`config.mk`:
```
export PLATFORM = ihp-sg13g2
export DESIGN_NAME = instr_fetch_flat
export DESIGN_NICKNAME = d
export VERILOG_FILES = /design/src/rtl/instr_fetch_if.sv /design/src/rtl/instr_fetch.sv /design/src/flat_wrapper.sv
export SDC_FILE = /design/constraint.sdc
export NUM_CORES = 1
export LEC_CHECK = 0
export ABC_AREA = 0
export BUFFER_PORTS_ARGS = -buffer_cell sg13g2_buf_2
export CAP_MARGIN = 10
export CORE_ASPECT_RATIO = 0.6
export CORE_MARGIN = 24
export CORE_UTILIZATION = 35
export CTS_CLUSTER_DIAMETER = 100
export CTS_CLUSTER_SIZE = 7
export DETAILED_ROUTE_END_ITERATION = 10
export PLACE_DENSITY = 0.69
export SKIP_LAST_GASP = 1
export SLEW_MARGIN = 0
export SYNTH_ARGS = -nofsm -noshare
export SYNTH_HDL_FRONTEND = slang
export SYNTH_SLANG_ARGS = --single-unit
```
`constraint.sdc`:
```
create_clock -name clk -period 1.4 [get_ports clk]
set_clock_uncertainty 0.15 [all_clocks]
set_input_delay 0 -clock clk [delete_from_list [all_inputs] [get_ports clk]]
set_output_delay 0 -clock clk [all_outputs]
set_load 0.03 [all_outputs]
```
`src/rtl/instr_fetch_if.sv`:
```
// rtl/instr_fetch_if.sv - fetch-stage bus: instruction memory read port plus IF/ID handshake
//
// Purpose: bundles the instruction memory read port and the IF/ID output
// register with its valid/ready handshake.
// Signals:
//   imem_addr  word address to instruction memory (fetch -> memory)
//   imem_data  instruction word for imem_addr, combinational (memory -> fetch)
//   if_valid   IF/ID register holds an instruction (fetch -> decode)
//   if_instr   fetched instruction word (fetch -> decode)
//   if_pc      address if_instr was fetched from (fetch -> decode)
//   id_ready   decode accepts if_instr this cycle (decode -> fetch)
interface instr_fetch_if;
  logic [15:0] imem_addr;
  logic [15:0] imem_data;
  logic        if_valid;
  logic [15:0] if_instr;
  logic [15:0] if_pc;
  logic        id_ready;

  modport master (
    output imem_addr,
    input  imem_data,
    output if_valid,
    output if_instr,
    output if_pc,
    input  id_ready
  );

  modport slave (
    input  imem_addr,
    output imem_data,
    input  if_valid,
    input  if_instr,
    input  if_pc,
    output id_ready
  );
endinterface

```
`src/rtl/instr_fetch.sv`:
```
// rtl/instr_fetch.sv - instruction fetch stage with IF/ID register, redirect and halt
//
// Purpose: holds the PC, reads the combinational instruction memory and
// registers each word with its PC into the IF/ID register for decode.
// Ports:
//   clk          rising-edge clock
//   rst          synchronous active-high reset
//   en           fetch enable; low freezes the PC (IF/ID may still drain)
//   redirect     branch taken: load redirect_pc and flush IF/ID
//   redirect_pc  branch target word address
//   halted       PC past the program and IF/ID empty
//   fetch_count  completed IF/ID handshakes, saturating at 16'hFFFF
//   bus          memory read port and IF/ID handshake (master side)
module instr_fetch #(
  parameter logic [15:0] RESET_PC = 16'h0000,
  // 32-bit so that a program can cover every address including 16'hFFFF
  parameter int unsigned PROG_LEN = 16
) (
  input  logic        clk,
  input  logic        rst,
  input  logic        en,
  input  logic        redirect,
  input  logic [15:0] redirect_pc,
  output logic        halted,
  output logic [15:0] fetch_count,
  instr_fetch_if.master bus
);

  logic [15:0] pc;
  logic        xfer;
  logic        slot_free;
  logic        in_range;

  assign bus.imem_addr = pc;
  assign xfer          = bus.if_valid & bus.id_ready;
  assign slot_free     = ~bus.if_valid | bus.id_ready;
  assign in_range      = ({16'h0000, pc} < PROG_LEN);
  assign halted        = ~in_range & ~bus.if_valid;

  always_ff @(posedge clk) begin
    if (rst) begin
      pc           <= RESET_PC;
      bus.if_valid <= 1'b0;
      bus.if_instr <= 16'h0000;
      bus.if_pc    <= 16'h0000;
      fetch_count  <= 16'h0000;
    end else begin
      // A handshake completes even when a redirect flushes the register
      // in the same cycle: decode has already taken the word.
      if (xfer && (fetch_count != 16'hFFFF)) begin
        fetch_count <= fetch_count + 16'd1;
      end

      if (redirect) begin
        // Target is fetched on the following cycle, never this one.
        pc           <= redirect_pc;
        bus.if_valid <= 1'b0;
      end else if (en && slot_free && in_range) begin
        bus.if_instr <= bus.imem_data;
        bus.if_pc    <= pc;
        bus.if_valid <= 1'b1;
        pc           <= pc + 16'd1;
      end else if (xfer) begin
        bus.if_valid <= 1'b0;
      end
    end
  end

endmodule

```
`src/flat_wrapper.sv`:
```
// flat-port wrapper written by rule: the top's interface ports become plain ports
module instr_fetch_flat 
#(
  parameter logic [15:0] RESET_PC = 16'h0000,
                                                                        
  parameter int unsigned PROG_LEN = 16
)
  (clk, rst, en, redirect, redirect_pc, halted, fetch_count, bus_imem_addr, bus_imem_data, bus_if_valid, bus_if_instr, bus_if_pc, bus_id_ready);
  instr_fetch_if bus_i ();
  input  logic clk;
  input  logic rst;
  input  logic en;
  input  logic redirect;
  input  logic [15:0] redirect_pc;
  output logic halted;
  output logic [15:0] fetch_count;
  output wire logic [$bits(bus_i.imem_addr)-1:0] bus_imem_addr;
  input wire logic [$bits(bus_i.imem_data)-1:0] bus_imem_data;
  output wire logic [$bits(bus_i.if_valid)-1:0] bus_if_valid;
  output wire logic [$bits(bus_i.if_instr)-1:0] bus_if_instr;
  output wire logic [$bits(bus_i.if_pc)-1:0] bus_if_pc;
  input wire logic [$bits(bus_i.id_ready)-1:0] bus_id_ready;
  assign bus_imem_addr = bus_i.imem_addr;
  assign bus_i.imem_data = bus_imem_data;
  assign bus_if_valid = bus_i.if_valid;
  assign bus_if_instr = bus_i.if_instr;
  assign bus_if_pc = bus_i.if_pc;
  assign bus_i.id_ready = bus_id_ready;
  instr_fetch #(.RESET_PC(RESET_PC), .PROG_LEN(PROG_LEN)) u_core (.clk(clk), .rst(rst), .en(en), .redirect(redirect), .redirect_pc(redirect_pc), .halted(halted), .fetch_count(fetch_count), .bus(bus_i));
endmodule
```
== Word level (Yosys, flattened, before mapping) ==
Cells that the tools add are included.

* Equality and inequality tests: 1
* Reduce and logical (&&, ||, !) cells: 7
* Magnitude comparators: 1
* Multiplexer cells: 4
* Add/sub/neg operators: 2
* Bitwise logic cells: 6

{| class="wikitable"
|+ Operators by type and width
! cell !! number
|-
| $add A16 B1 Y16 const B || 2
|-
| $mux W16 || 2
|-
| $lt A16 B5 Y1 const B || 1
|-
| $ne A16 B16 Y1 const B || 1
|-
| $reduce_bool A2 Y1 || 2
|-
| $logic_and A1 B1 Y1 || 3
|-
| $not A1 Y1 || 3
|-
| $and A1 B1 Y1 || 2
|-
| $mux W1 || 2
|-
| $reduce_and A2 Y1 || 1
|-
| $reduce_or A2 Y1 || 1
|-
| $or A1 B1 Y1 || 1
|}

* Bits in registers: 65
* Bits of input ports: 37
* Logic and storage cells: 26
* Output and inout bits: 66

== Depth between registers and ports, before layout ==
Gate-level depths: netlist of the first run.

* Depth in word-level cells: 6
* Depth in mapped cells: 5
* Mapped depth without buffers: 4

== Least setup slack after synthesis of the first run ==
Ideal clock, no wire load.

* Path type: register -> register
* From: reg u_core.pc[4], in the netlist u_core.bus.imem_addr[4]
* To: reg u_core.bus.if_instr[10] (netlist name)
* Library setup time: 122 ps
* Path slack: -80 ps
* Buffers on the path: 1
* Data required time: 1128 ps
* Data arrival time: 1208 ps
* Stages on the path, launching flop included: 6
* Path through: dfrbpq_1 > nor4_2 > nand3_1 > nor3_2 > buf_8 > mux2_1

* Longest elaborated chain between the ends: 3

{| class="wikitable"
|+ Ends and longest elaborated chain
! element !! line !! source
|-
| start, declared || instr_fetch.sv:29 || <nowiki>logic [15:0] pc;</nowiki>
|-
| start signal, assigned || instr_fetch.sv:56 || <nowiki>pc <= redirect_pc;</nowiki>
|-
| start signal, assigned || instr_fetch.sv:62 || <nowiki>pc <= pc + 16'd1;</nowiki>
|-
| $lt A16 B5 Y1 || instr_fetch.sv:37 || <nowiki>assign in_range = ({16'h0000, pc} < PROG_LEN);</nowiki>
|-
| $logic_and A1 B1 Y1 || instr_fetch.sv:58 || <nowiki>end else if (en && slot_free && in_range) begin</nowiki>
|-
| $reduce_and A2 Y1 (no line) || - ||
|}

Every way passes these cells.
A chain may end at the register's enable or synchronous reset.

==> results of run 1 <==
[critical path: cells and delay by family]
family | cells | cell delay (ns)
simple gates | 4 | 0.39
buf+inv | 4 | 0.98
[metrics by stage]
stage               TNS (ns)  hold slack (ns)
finish                     0           0.0459
global route         -0.0671            0.120
CTS                        0           0.0340
detailed placement         0           0.0298
global placement           0           0.0280
floorplan             -0.880          -0.0442
[synthesized netlist by cell type]
cell / number / area share [%]
a21oi_1: 22 / 3.5
a221oi_1: 5 / 1.3
a22oi_1: 1 / 0.19
and2_1: 5 / 0.80
and3_1: 1 / 0.22
and4_1: 2 / 0.51
buf_1: 13 / 1.7
buf_2: 1 / 0.16
buf_8: 2 / 0.83
dfrbpq_1: 65 / 56
inv_1: 23 / 2.2
mux2_1: 25 / 8.0
nand2_1: 30 / 3.8
nand2b_1: 4 / 0.64
nand3_1: 10 / 1.6
nand3b_1: 1 / 0.22
nand4_1: 6 / 1.2
nor2_1: 15 / 1.9
nor2b_1: 44 / 7.0
nor3_1: 26 / 4.2
nor3_2: 1 / 0.29
nor4_1: 6 / 1.2
nor4_2: 2 / 0.77
o21ai_1: 5 / 0.80
or2_1: 2 / 0.32
or3_1: 1 / 0.22
or4_1: 1 / 0.26
tiehi: 1 / 0.13
[metal layers]
layer | GRT usage, % | vias to the layer above | part of all wire (%)
Metal5 | 0 | - | 0
Metal4 | 0.735 | 0 | 5.7
Metal3 | 9.74 | 98 | 41
Metal2 | 17.4 | 1413 | 54
Metal1 | - | 1649 | -
[sequential cells by signal, indices dropped and copies added, names as in the netlist]
register,count
u_core.bus.imem_addr,16
u_core.bus.if_pc,16
u_core.bus.if_instr,16
u_core.bus.if_valid,1
u_core.fetch_count,16
[what timing repair did]
item                       4_1_cts  5_1_grt
setup endpoints to repair        0       41
hold endpoints to repair        46        0
setup buffers                    0       10
hold buffers                    60        0
resized for setup                0        8
[cell type report]
type / instances / share of cell area, %
Sequential cell: 65 / 34.5
Clock inverter: 15 / 0.884
Inverter: 23 / 1.35
Tie cell: 65 / 5.11
Clock buffer: 17 / 8.11
Multi-Input combinational cell: 215 / 24.2
Timing Repair Buffer: 215 / 25.8
[worst max-delay path by stage]
stage                                                startpoint                                    to
after CTS                 u_core.bus.imem_addr[13]$_SDFFE_PP0P_   u_core.bus.if_instr[1]$_SDFFE_PP0P_
final                                                       rst  u_core.bus.imem_addr[2]$_SDFFE_PP0P_
after global routing       u_core.bus.imem_addr[9]$_SDFFE_PP0P_   u_core.bus.if_instr[0]$_SDFFE_PP0P_
after global placement    u_core.bus.imem_addr[13]$_SDFFE_PP0P_   u_core.bus.if_instr[0]$_SDFFE_PP0P_
after floorplan            u_core.bus.imem_addr[7]$_SDFFE_PP0P_  u_core.bus.if_instr[10]$_SDFFE_PP0P_
after detailed placement  u_core.bus.imem_addr[13]$_SDFFE_PP0P_  u_core.bus.if_instr[10]$_SDFFE_PP0P_
[logic make-up (layout without fill, tap and decap cells)]
logic type             count (synthesis)  count (layout)
AOI/OAI and AO/OA                     33              33
buffers and inverters                 39             270
DFF                                   65              65
muxes                                 25              25
other                                  1              65
and+or+nand+nor                      157             157
[where the power goes]
group	total [mW]	switching (mW)	internal, mW
logic	0.401	0.192	0.208
registers	2.58	0.0217	2.56
clock network	2.45	0.712	1.74
==> results_dict.tcl, run 1 <==
set metrics [dict create \
    status "complete, but fails checks" \
    violations "fanout limit" \
    dp.cells 515 \
    final_cell_mix "109 x buf_2, 65 x tiehi, 62 x dfrbpq_1" \
    power_density_mw_per_mm2 588 \
    endpoint_kind "register" \
    final_common_cell "buf_2" \
    fin_crit_sh_pct 96.3 \
    dr_wl_metal3_um 6260 \
    synth_comb_area_leader "simple AND/OR/NAND/NOR gates" \
    diodes 0 \
    design_area_sq_mm 0.00924 \
    htreeDepth 4 \
    min_to "u_core.bus.imem_addr[2]$_SDFFE_PP0P_" \
    synth_compound_area_share_pct 5.79 \
    cts_buffer_depth 2 \
    via_count 3160 \
    crit_arrival_ns 1.37 \
    crit_fanout 6 \
    initial_core_util_pct 36.6 \
    dp_slack_ns 0.0235 \
    slew_violations 0 \
    route.metal4.wl_um 877 \
    multi_input_area_sq_mm 0.00224 \
    start_kind "input port" \
    cts_root_buf "buf_8" \
    grt_first_pass_wirelength_um 23200 \
    grt_max_degree 17 \
    r2r_cells 7 \
    cp_data_required_time_ns 1.42 \
    fill_cells 818 \
    drtPass1Iterations 4 \
    final_antenna_net_count 0 \
    yosys_warnings 1 \
    grt_remaining_overflow 0 \
    reg2reg_to "u_core.bus.if_instr[7]$_SDFFE_PP0P_" \
    syn_inst 320 \
    hold_depth 5 \
    die_w_um 212 \
    ios 103 \
    wirelength_um 15400 \
    tap_cells 0 \
    ys_types 28 \
    drv_fanout 1 \
    cts_tree "built" \
    synth-simple-area-share_pct 25.1 \
    syn_avg_cell_area_sq_um 17.7 \
    placedInstanceArea_sq_mm 0.00730 \
    period_needed_ns 1.35 \
    die_area_sq_mm 0.0311 \
    synth_seq_area_share_pct 56.1 \
    hold_viol 0 \
    worstSetupPathType "in2reg" \
    wl_metal2_um 8270 \
    peakVddDrop_mv 8.50 \
    grtUsageTotal_pct 6.74 \
    setup_ws_ns 0.0517 \
    ys_ff_latch 65 \
    core_sq_mm 0.0155 \
    core.rowCount 25 \
    instances_no_fill 615 \
    relSlewSlack_pct 89.3 \
    clk_pin_slew_ns 0.03 \
    synth_xor_area_share_pct 0 \
    tightest_slew_ns 0.268 \
    drc 0 \
    max_stage_delay_ns 0.41 \
    leakage_nw 465 \
    hpwlAfterDp_um 10600 \
    fmax_mhz 742 \
    power.total_mw 5.44 \
    clkLatencyLatePin_ns 0.30 \
    synthMuxAreaShare_pct 7.99 \
    drt_first_iter_violations 318 \
    r2r_slack_ns 0.07 \
    setup_viol_count_final 0 \
    hp-class "in2reg" \
    path_cells "dlygate4sd3_1 -> buf_2 -> buf_2 -> or2_1 -> dlygate4sd3_1 -> nor3_1 -> nand3_1 -> nand3_1" \
    grt_pass1_vias 3292 \
    syn_area_sq_mm 0.00567 \
    vias_per_cell 5.14 \
    regArea_sq_mm 0.00319 \
    antenna_found_initial 0 \
    post-route-util_pct 59.6 \
    holdCritStartpoint "redirect" \
    slowest_stage "dlygate4sd3_1" \
    die_h_um 147 \
    area_delta_synth_final_pct 62.9 \
    place.gp.congestion 0.527 \
    numClockSinks 65 \
    cts_buffers 17 \
    io_buffer_count 102 \
    maxCapViolations 0 \
    layout-drive-gt1-share_pct 22.8 \
    wl_per_cell_um 25.1 \
    r2r-start "u_core.bus.imem_addr[9]$_SDFFE_PP0P_" \
    nets 639 \
    rsz0062_at_grt "yes" \
]
Note: power is estimated with default switching activity, not from simulation.
==> run 2: changes to the inputs <==
--- a/config.mk
+++ b/config.mk
@@ -14,7 +14,7 @@
 export CTS_CLUSTER_DIAMETER = 100
 export CTS_CLUSTER_SIZE = 7
 export DETAILED_ROUTE_END_ITERATION = 10
-export PLACE_DENSITY = 0.69
+export PLACE_DENSITY = 0.71
 export SKIP_LAST_GASP = 1
 export SLEW_MARGIN = 0
 export SYNTH_ARGS = -nofsm -noshare
==> results_dict.tcl, run 2 (synthesis results as in run 1) <==
set metrics [dict create \
    critical_path_buf_inv_count 4 \
    drv_fanout 1 \
    final_antenna_net_count 0 \
    io_buffer_count 102 \
    setup_viol_count_final 0 \
    worstSetupPathType "in2reg" \
    grt_first_pass_wirelength_um 22100 \
    tap_cells 0 \
    fmax_mhz 746 \
    ios 103 \
    hold_viol 0 \
    maxCapViolations 0 \
    crit_arrival_ns 1.36 \
    path_cells "dlygate4sd3_1 -> buf_2 -> buf_1 -> or3_1 -> dlygate4sd3_1 -> or4_1 -> nand3_1" \
    wl_per_cell_um 23.9 \
    tightest_slew_ns 0.209 \
    worst_hold_slack_ns 0.0787 \
    drtPass1Iterations 4 \
    endpoint_kind "register" \
    cts_root_buf "buf_8" \
    core_sq_mm 0.0155 \
    antenna_found_initial 0 \
    period_needed_ns 1.34 \
    numClockSinks 65 \
    final_common_cell "buf_2" \
    grt_pass1_vias 3139 \
    leakage_nw 472 \
    start_kind "input port" \
    nets 630 \
    post-route-util_pct 58.5 \
    cts_buffers 17 \
    cts_buffer_depth 2 \
    max_stage_delay_ns 0.39 \
    final_cell_mix "104 x buf_2, 65 x tiehi, 62 x dfrbpq_1" \
    instances_no_fill 606 \
    diodes 0 \
    regArea_sq_mm 0.00319 \
    wirelength_um 14500 \
    design_area_sq_mm 0.00908 \
    fin_crit_sh_pct 95.8 \
    place.gp.congestion 0.522 \
    core.rowCount 25 \
    peakVddDrop_mv 7.45 \
    drc 0 \
    relSlewSlack_pct 91.7 \
    fill_cells 823 \
    clk_pin_slew_ns 0.03 \
    grt_remaining_overflow 0 \
    die_area_sq_mm 0.0311 \
    grt_max_degree 17 \
    clkLatencyLatePin_ns 0.29 \
    crit_fanout 7 \
    htreeDepth 4 \
    violations "fanout limit" \
    hpwlAfterDp_um 10700 \
    dp.cells 508 \
    die_h_um 147 \
    power_density_mw_per_mm2 596 \
    setup_ws_ns 0.0593 \
    area_delta_synth_final_pct 60.0 \
    cts_tree "built" \
    status "complete, but fails checks" \
    cpLargestDelayFamily "buffers and inverters" \
    initial_core_util_pct 36.6 \
    multi_input_area_sq_mm 0.00224 \
    via_count 3050 \
    dp_slack_ns 0.0247 \
    layout-drive-gt1-share_pct 22.3 \
    placedInstanceArea_sq_mm 0.00725 \
    die_w_um 212 \
    tns_ns 0 \
    hp-class "in2reg" \
    slowest_stage "dlygate4sd3_1" \
    cp_data_required_time_ns 1.42 \
    grtUsageTotal_pct 6.39 \
    critPathMostFrequentCell "dlygate4sd3_1" \
    vias_per_cell 5.03 \
    power.total_mw 5.41 \
    slew_violations 0 \
    drt_first_iter_violations 214 \
]
## run 2: cell types whose count changed in the layout (fill, tap and decap cells not counted), sizes merged
cell / previous run / this run
buf: 173 / 170
dlygate4sd3: 59 / 53
## run 2: area by class of cell
| class | count | area share, % |
|---|---|---|
| sequential | 65 | 35.1 |
| multi-input combinational | 215 | 24.7 |
| timing repair buffer | 206 | 24.5 |
| clock buffer | 17 | 8.26 |
| tie | 65 | 5.20 |
| inverter | 23 | 1.38 |
| clock inverter | 15 | 0.899 |
## run 2: worst reg2reg max path, stage delays in order (launching register included)
cell and delay [ns]:
dfrbpq_1 0.26, and4_1 0.26, nand2b_1 0.16, nor4_1 0.21, mux2_1 0.20
## run 2: per-layer routing
layer,track usage (%),wire [um],vias up
Metal5,0,21,-
Metal4,0.0141,380,3
Metal3,10.1,6230,67
Metal2,16.1,7870,1341
Metal1,-,-,1639
## run 2: worst paths after layout
path	start	endpoint	slack (ns)	depth (start not counted)
hold / removal	redirect	u_core.bus.imem_addr[13]$_SDFFE_PP0P_	0.08	5
hold reg to reg	u_core.bus.if_pc[11]$_SDFFE_PP0P_	u_core.bus.if_pc[11]$_SDFFE_PP0P_	0.13	2
setup / recovery	rst	u_core.bus.imem_addr[3]$_SDFFE_PP0P_	0.06	7
setup reg to reg	u_core.bus.if_valid$_SDFFE_PP0P_	u_core.fetch_count[8]$_SDFFE_PP0P_	0.06	4
## run 2: power by group
group | switching, mW | total [mW] | internal (mW)
logic | 0.185 | 0.382 | 0.197
registers | 0.0226 | 2.59 | 2.56
clock network | 0.702 | 2.44 | 1.74
total | 0.910 | 5.41 | 4.50
## run 2: repair_timing
| item | in CTS | in global routing |
|---|---|---|
| setup buffers | 0 | 13 |
| hold buffers | 53 | 0 |
| gates resized for setup | 0 | 5 |
| setup endpoints to repair | 0 | 30 |
| hold endpoints to repair | 47 | 0 |
==> run 3: changes to the inputs <==
--- a/config.mk
+++ b/config.mk
@@ -8,11 +8,10 @@
 export ABC_AREA = 0
 export BUFFER_PORTS_ARGS = -buffer_cell sg13g2_buf_2
 export CAP_MARGIN = 10
-export CORE_ASPECT_RATIO = 0.6
+export CORE_ASPECT_RATIO = 0.9
 export CORE_MARGIN = 24
 export CORE_UTILIZATION = 35
 export CTS_CLUSTER_DIAMETER = 100
-export CTS_CLUSTER_SIZE = 7
 export DETAILED_ROUTE_END_ITERATION = 10
 export PLACE_DENSITY = 0.71
 export SKIP_LAST_GASP = 1
==> results_dict.tcl, run 3 (synthesis results as in run 1) <==
set metrics [dict create \
    grt_max_degree 17 \
    status "complete, but fails checks" \
    cts_buffers 17 \
    numClockSinks 65 \
    power_density_mw_per_mm2 499 \
    core.rowCount 31 \
    dp.cells 510 \
    grt_pass1_vias 3226 \
    period_needed_ns 1.41 \
    placedInstanceArea_sq_mm 0.00728 \
    grt_remaining_overflow 0 \
    tap_cells 0 \
    cts_tree "built" \
    final_common_cell "buf_2" \
    ios 103 \
    leakage_nw 492 \
    drc 0 \
    nets 632 \
    hpwlAfterDp_um 10100 \
    worstSetupPathType "in2reg" \
    violations "fanout limit, setup timing" \
    slew_violations 0 \
    instances_no_fill 608 \
    start_kind "input port" \
    grt_first_pass_wirelength_um 21800 \
    hold_viol 0 \
    fill_cells 841 \
    drtPass1Iterations 4 \
    fmax_mhz 708 \
    via_count 3047 \
    peakVddDrop_mv 6.47 \
    clk_pin_slew_ns 0.03 \
    crit_arrival_ns 1.47 \
    rsz0062_at_grt "yes" \
    wl_per_cell_um 23.5 \
    design_area_sq_mm 0.00886 \
    cts_buffer_depth 2 \
    die_area_sq_mm 0.0308 \
    place.gp.congestion 0.577 \
    vias_per_cell 5.01 \
    maxCapViolations 0 \
    cts_root_buf "buf_4" \
    final_cell_mix "105 x buf_2, 65 x tiehi, 64 x dlygate4sd3_1" \
    setup_ws_ns -0.0122 \
    die_w_um 182 \
    fin_crit_sh_pct 101 \
    endpoint_kind "register" \
    relSlewSlack_pct 90.1 \
    core_sq_mm 0.0157 \
    clkLatencyLatePin_ns 0.33 \
    final_antenna_net_count 0 \
    antenna_found_initial 0 \
    drv_fanout 1 \
    io_buffer_count 102 \
    crit_fanout 7 \
    tightest_slew_ns 0.249 \
    htreeDepth 4 \
    setup_viol_count_final 1 \
    initial_core_util_pct 36.2 \
    wirelength_um 14300 \
    cp_data_required_time_ns 1.46 \
    grtUsageTotal_pct 6.35 \
    diodes 0 \
    die_h_um 169 \
    drt_first_iter_violations 210 \
    hp-class "in2reg" \
    layout-drive-gt1-share_pct 22.7 \
    area_delta_synth_final_pct 56.1 \
]
## run 3: cell count changes in the layout (fill, tap and decap cells not counted), sizes merged
cell and change:
dlygate4sd3 +11, buf -9
## run 3: worst paths after layout
| kind | startpoint | end | slack [ns] | depth (start not counted) |
|---|---|---|---|---|
| max | rst | u_core.bus.imem_addr[2]$_SDFFE_PP0P_ | -0.01 | 8 |
| min | redirect_pc[4] | u_core.bus.imem_addr[4]$_SDFFE_PP0P_ | 0.11 | 4 |
| max reg2reg | u_core.bus.imem_addr[7]$_SDFFE_PP0P_ | u_core.bus.imem_addr[4]$_SDFFE_PP0P_ | 0.06 | 5 |
| min reg2reg | u_core.bus.if_pc[6]$_SDFFE_PP0P_ | u_core.bus.if_pc[6]$_SDFFE_PP0P_ | 0.12 | 2 |
## run 3: per-stage QoR
step / setup TNS, ns / hold WS [ns] / util, % / total power [mW] / worst slack, ns
floorplan: -0.880 / -0.0442 / - / 2.76 / -0.0534
global placement: 0 / 0.0258 / 46.4 / 2.87 / 0.0910
detailed placement: 0 / 0.0306 / 46.4 / 2.88 / 0.0732
CTS: 0 / 0.0828 / 56.1 / 4.44 / 0.000875
global route: -0.0662 / 0.105 / 56.4 / 4.59 / -0.0577
finish: -0.0122 / 0.109 / 56.4 / 4.42 / -0.0122
## run 3: where the power goes
part | internal, mW | total (mW) | switching (mW)
clock network | 0.892 | 1.45 | 0.553
logic | 0.211 | 0.395 | 0.184
registers | 2.56 | 2.58 | 0.0229
total | 3.66 | 4.42 | 0.760
## run 3: area by class of cell
type / instances / area, sq um / share of cell area (%)
Tie cell: 65 / 472 / 5.33
Sequential cell: 65 / 3190 / 36.0
Inverter: 23 / 125 / 1.41
Timing Repair Buffer: 208 / 2350 / 26.6
Clock inverter: 15 / 81.6 / 0.922
Clock buffer: 17 / 392 / 4.43
Multi-Input combinational cell: 215 / 2240 / 25.3
## run 3: routing by layer
metal	vias up	track usage (%)	part of all wire (%)	routed length [um]
Metal3	73	10.1	43	6200
Metal5	-	0	0	0
Metal4	0	0.248	3.4	488
Metal1	1642	-	-	-
Metal2	1332	15.7	53	7590
## run 3: what timing repair did
action / 4_1_cts / 5_1_grt
gates resized for setup: 0 / 6
setup buffers: 0 / 2
endpoints found under the hold margin: 51 / 0
hold buffers: 64 / 0
setup endpoints to repair: 0 / 35
## run 3: critical path, stage by stage
cell and delay (ns):
dlygate4sd3_1 0.37, buf_2 0.12, buf_2 0.13, or2_1 0.14, dlygate4sd3_1 0.42, nor3_1 0.11
nand3_1 0.12, nand3_1 0.06
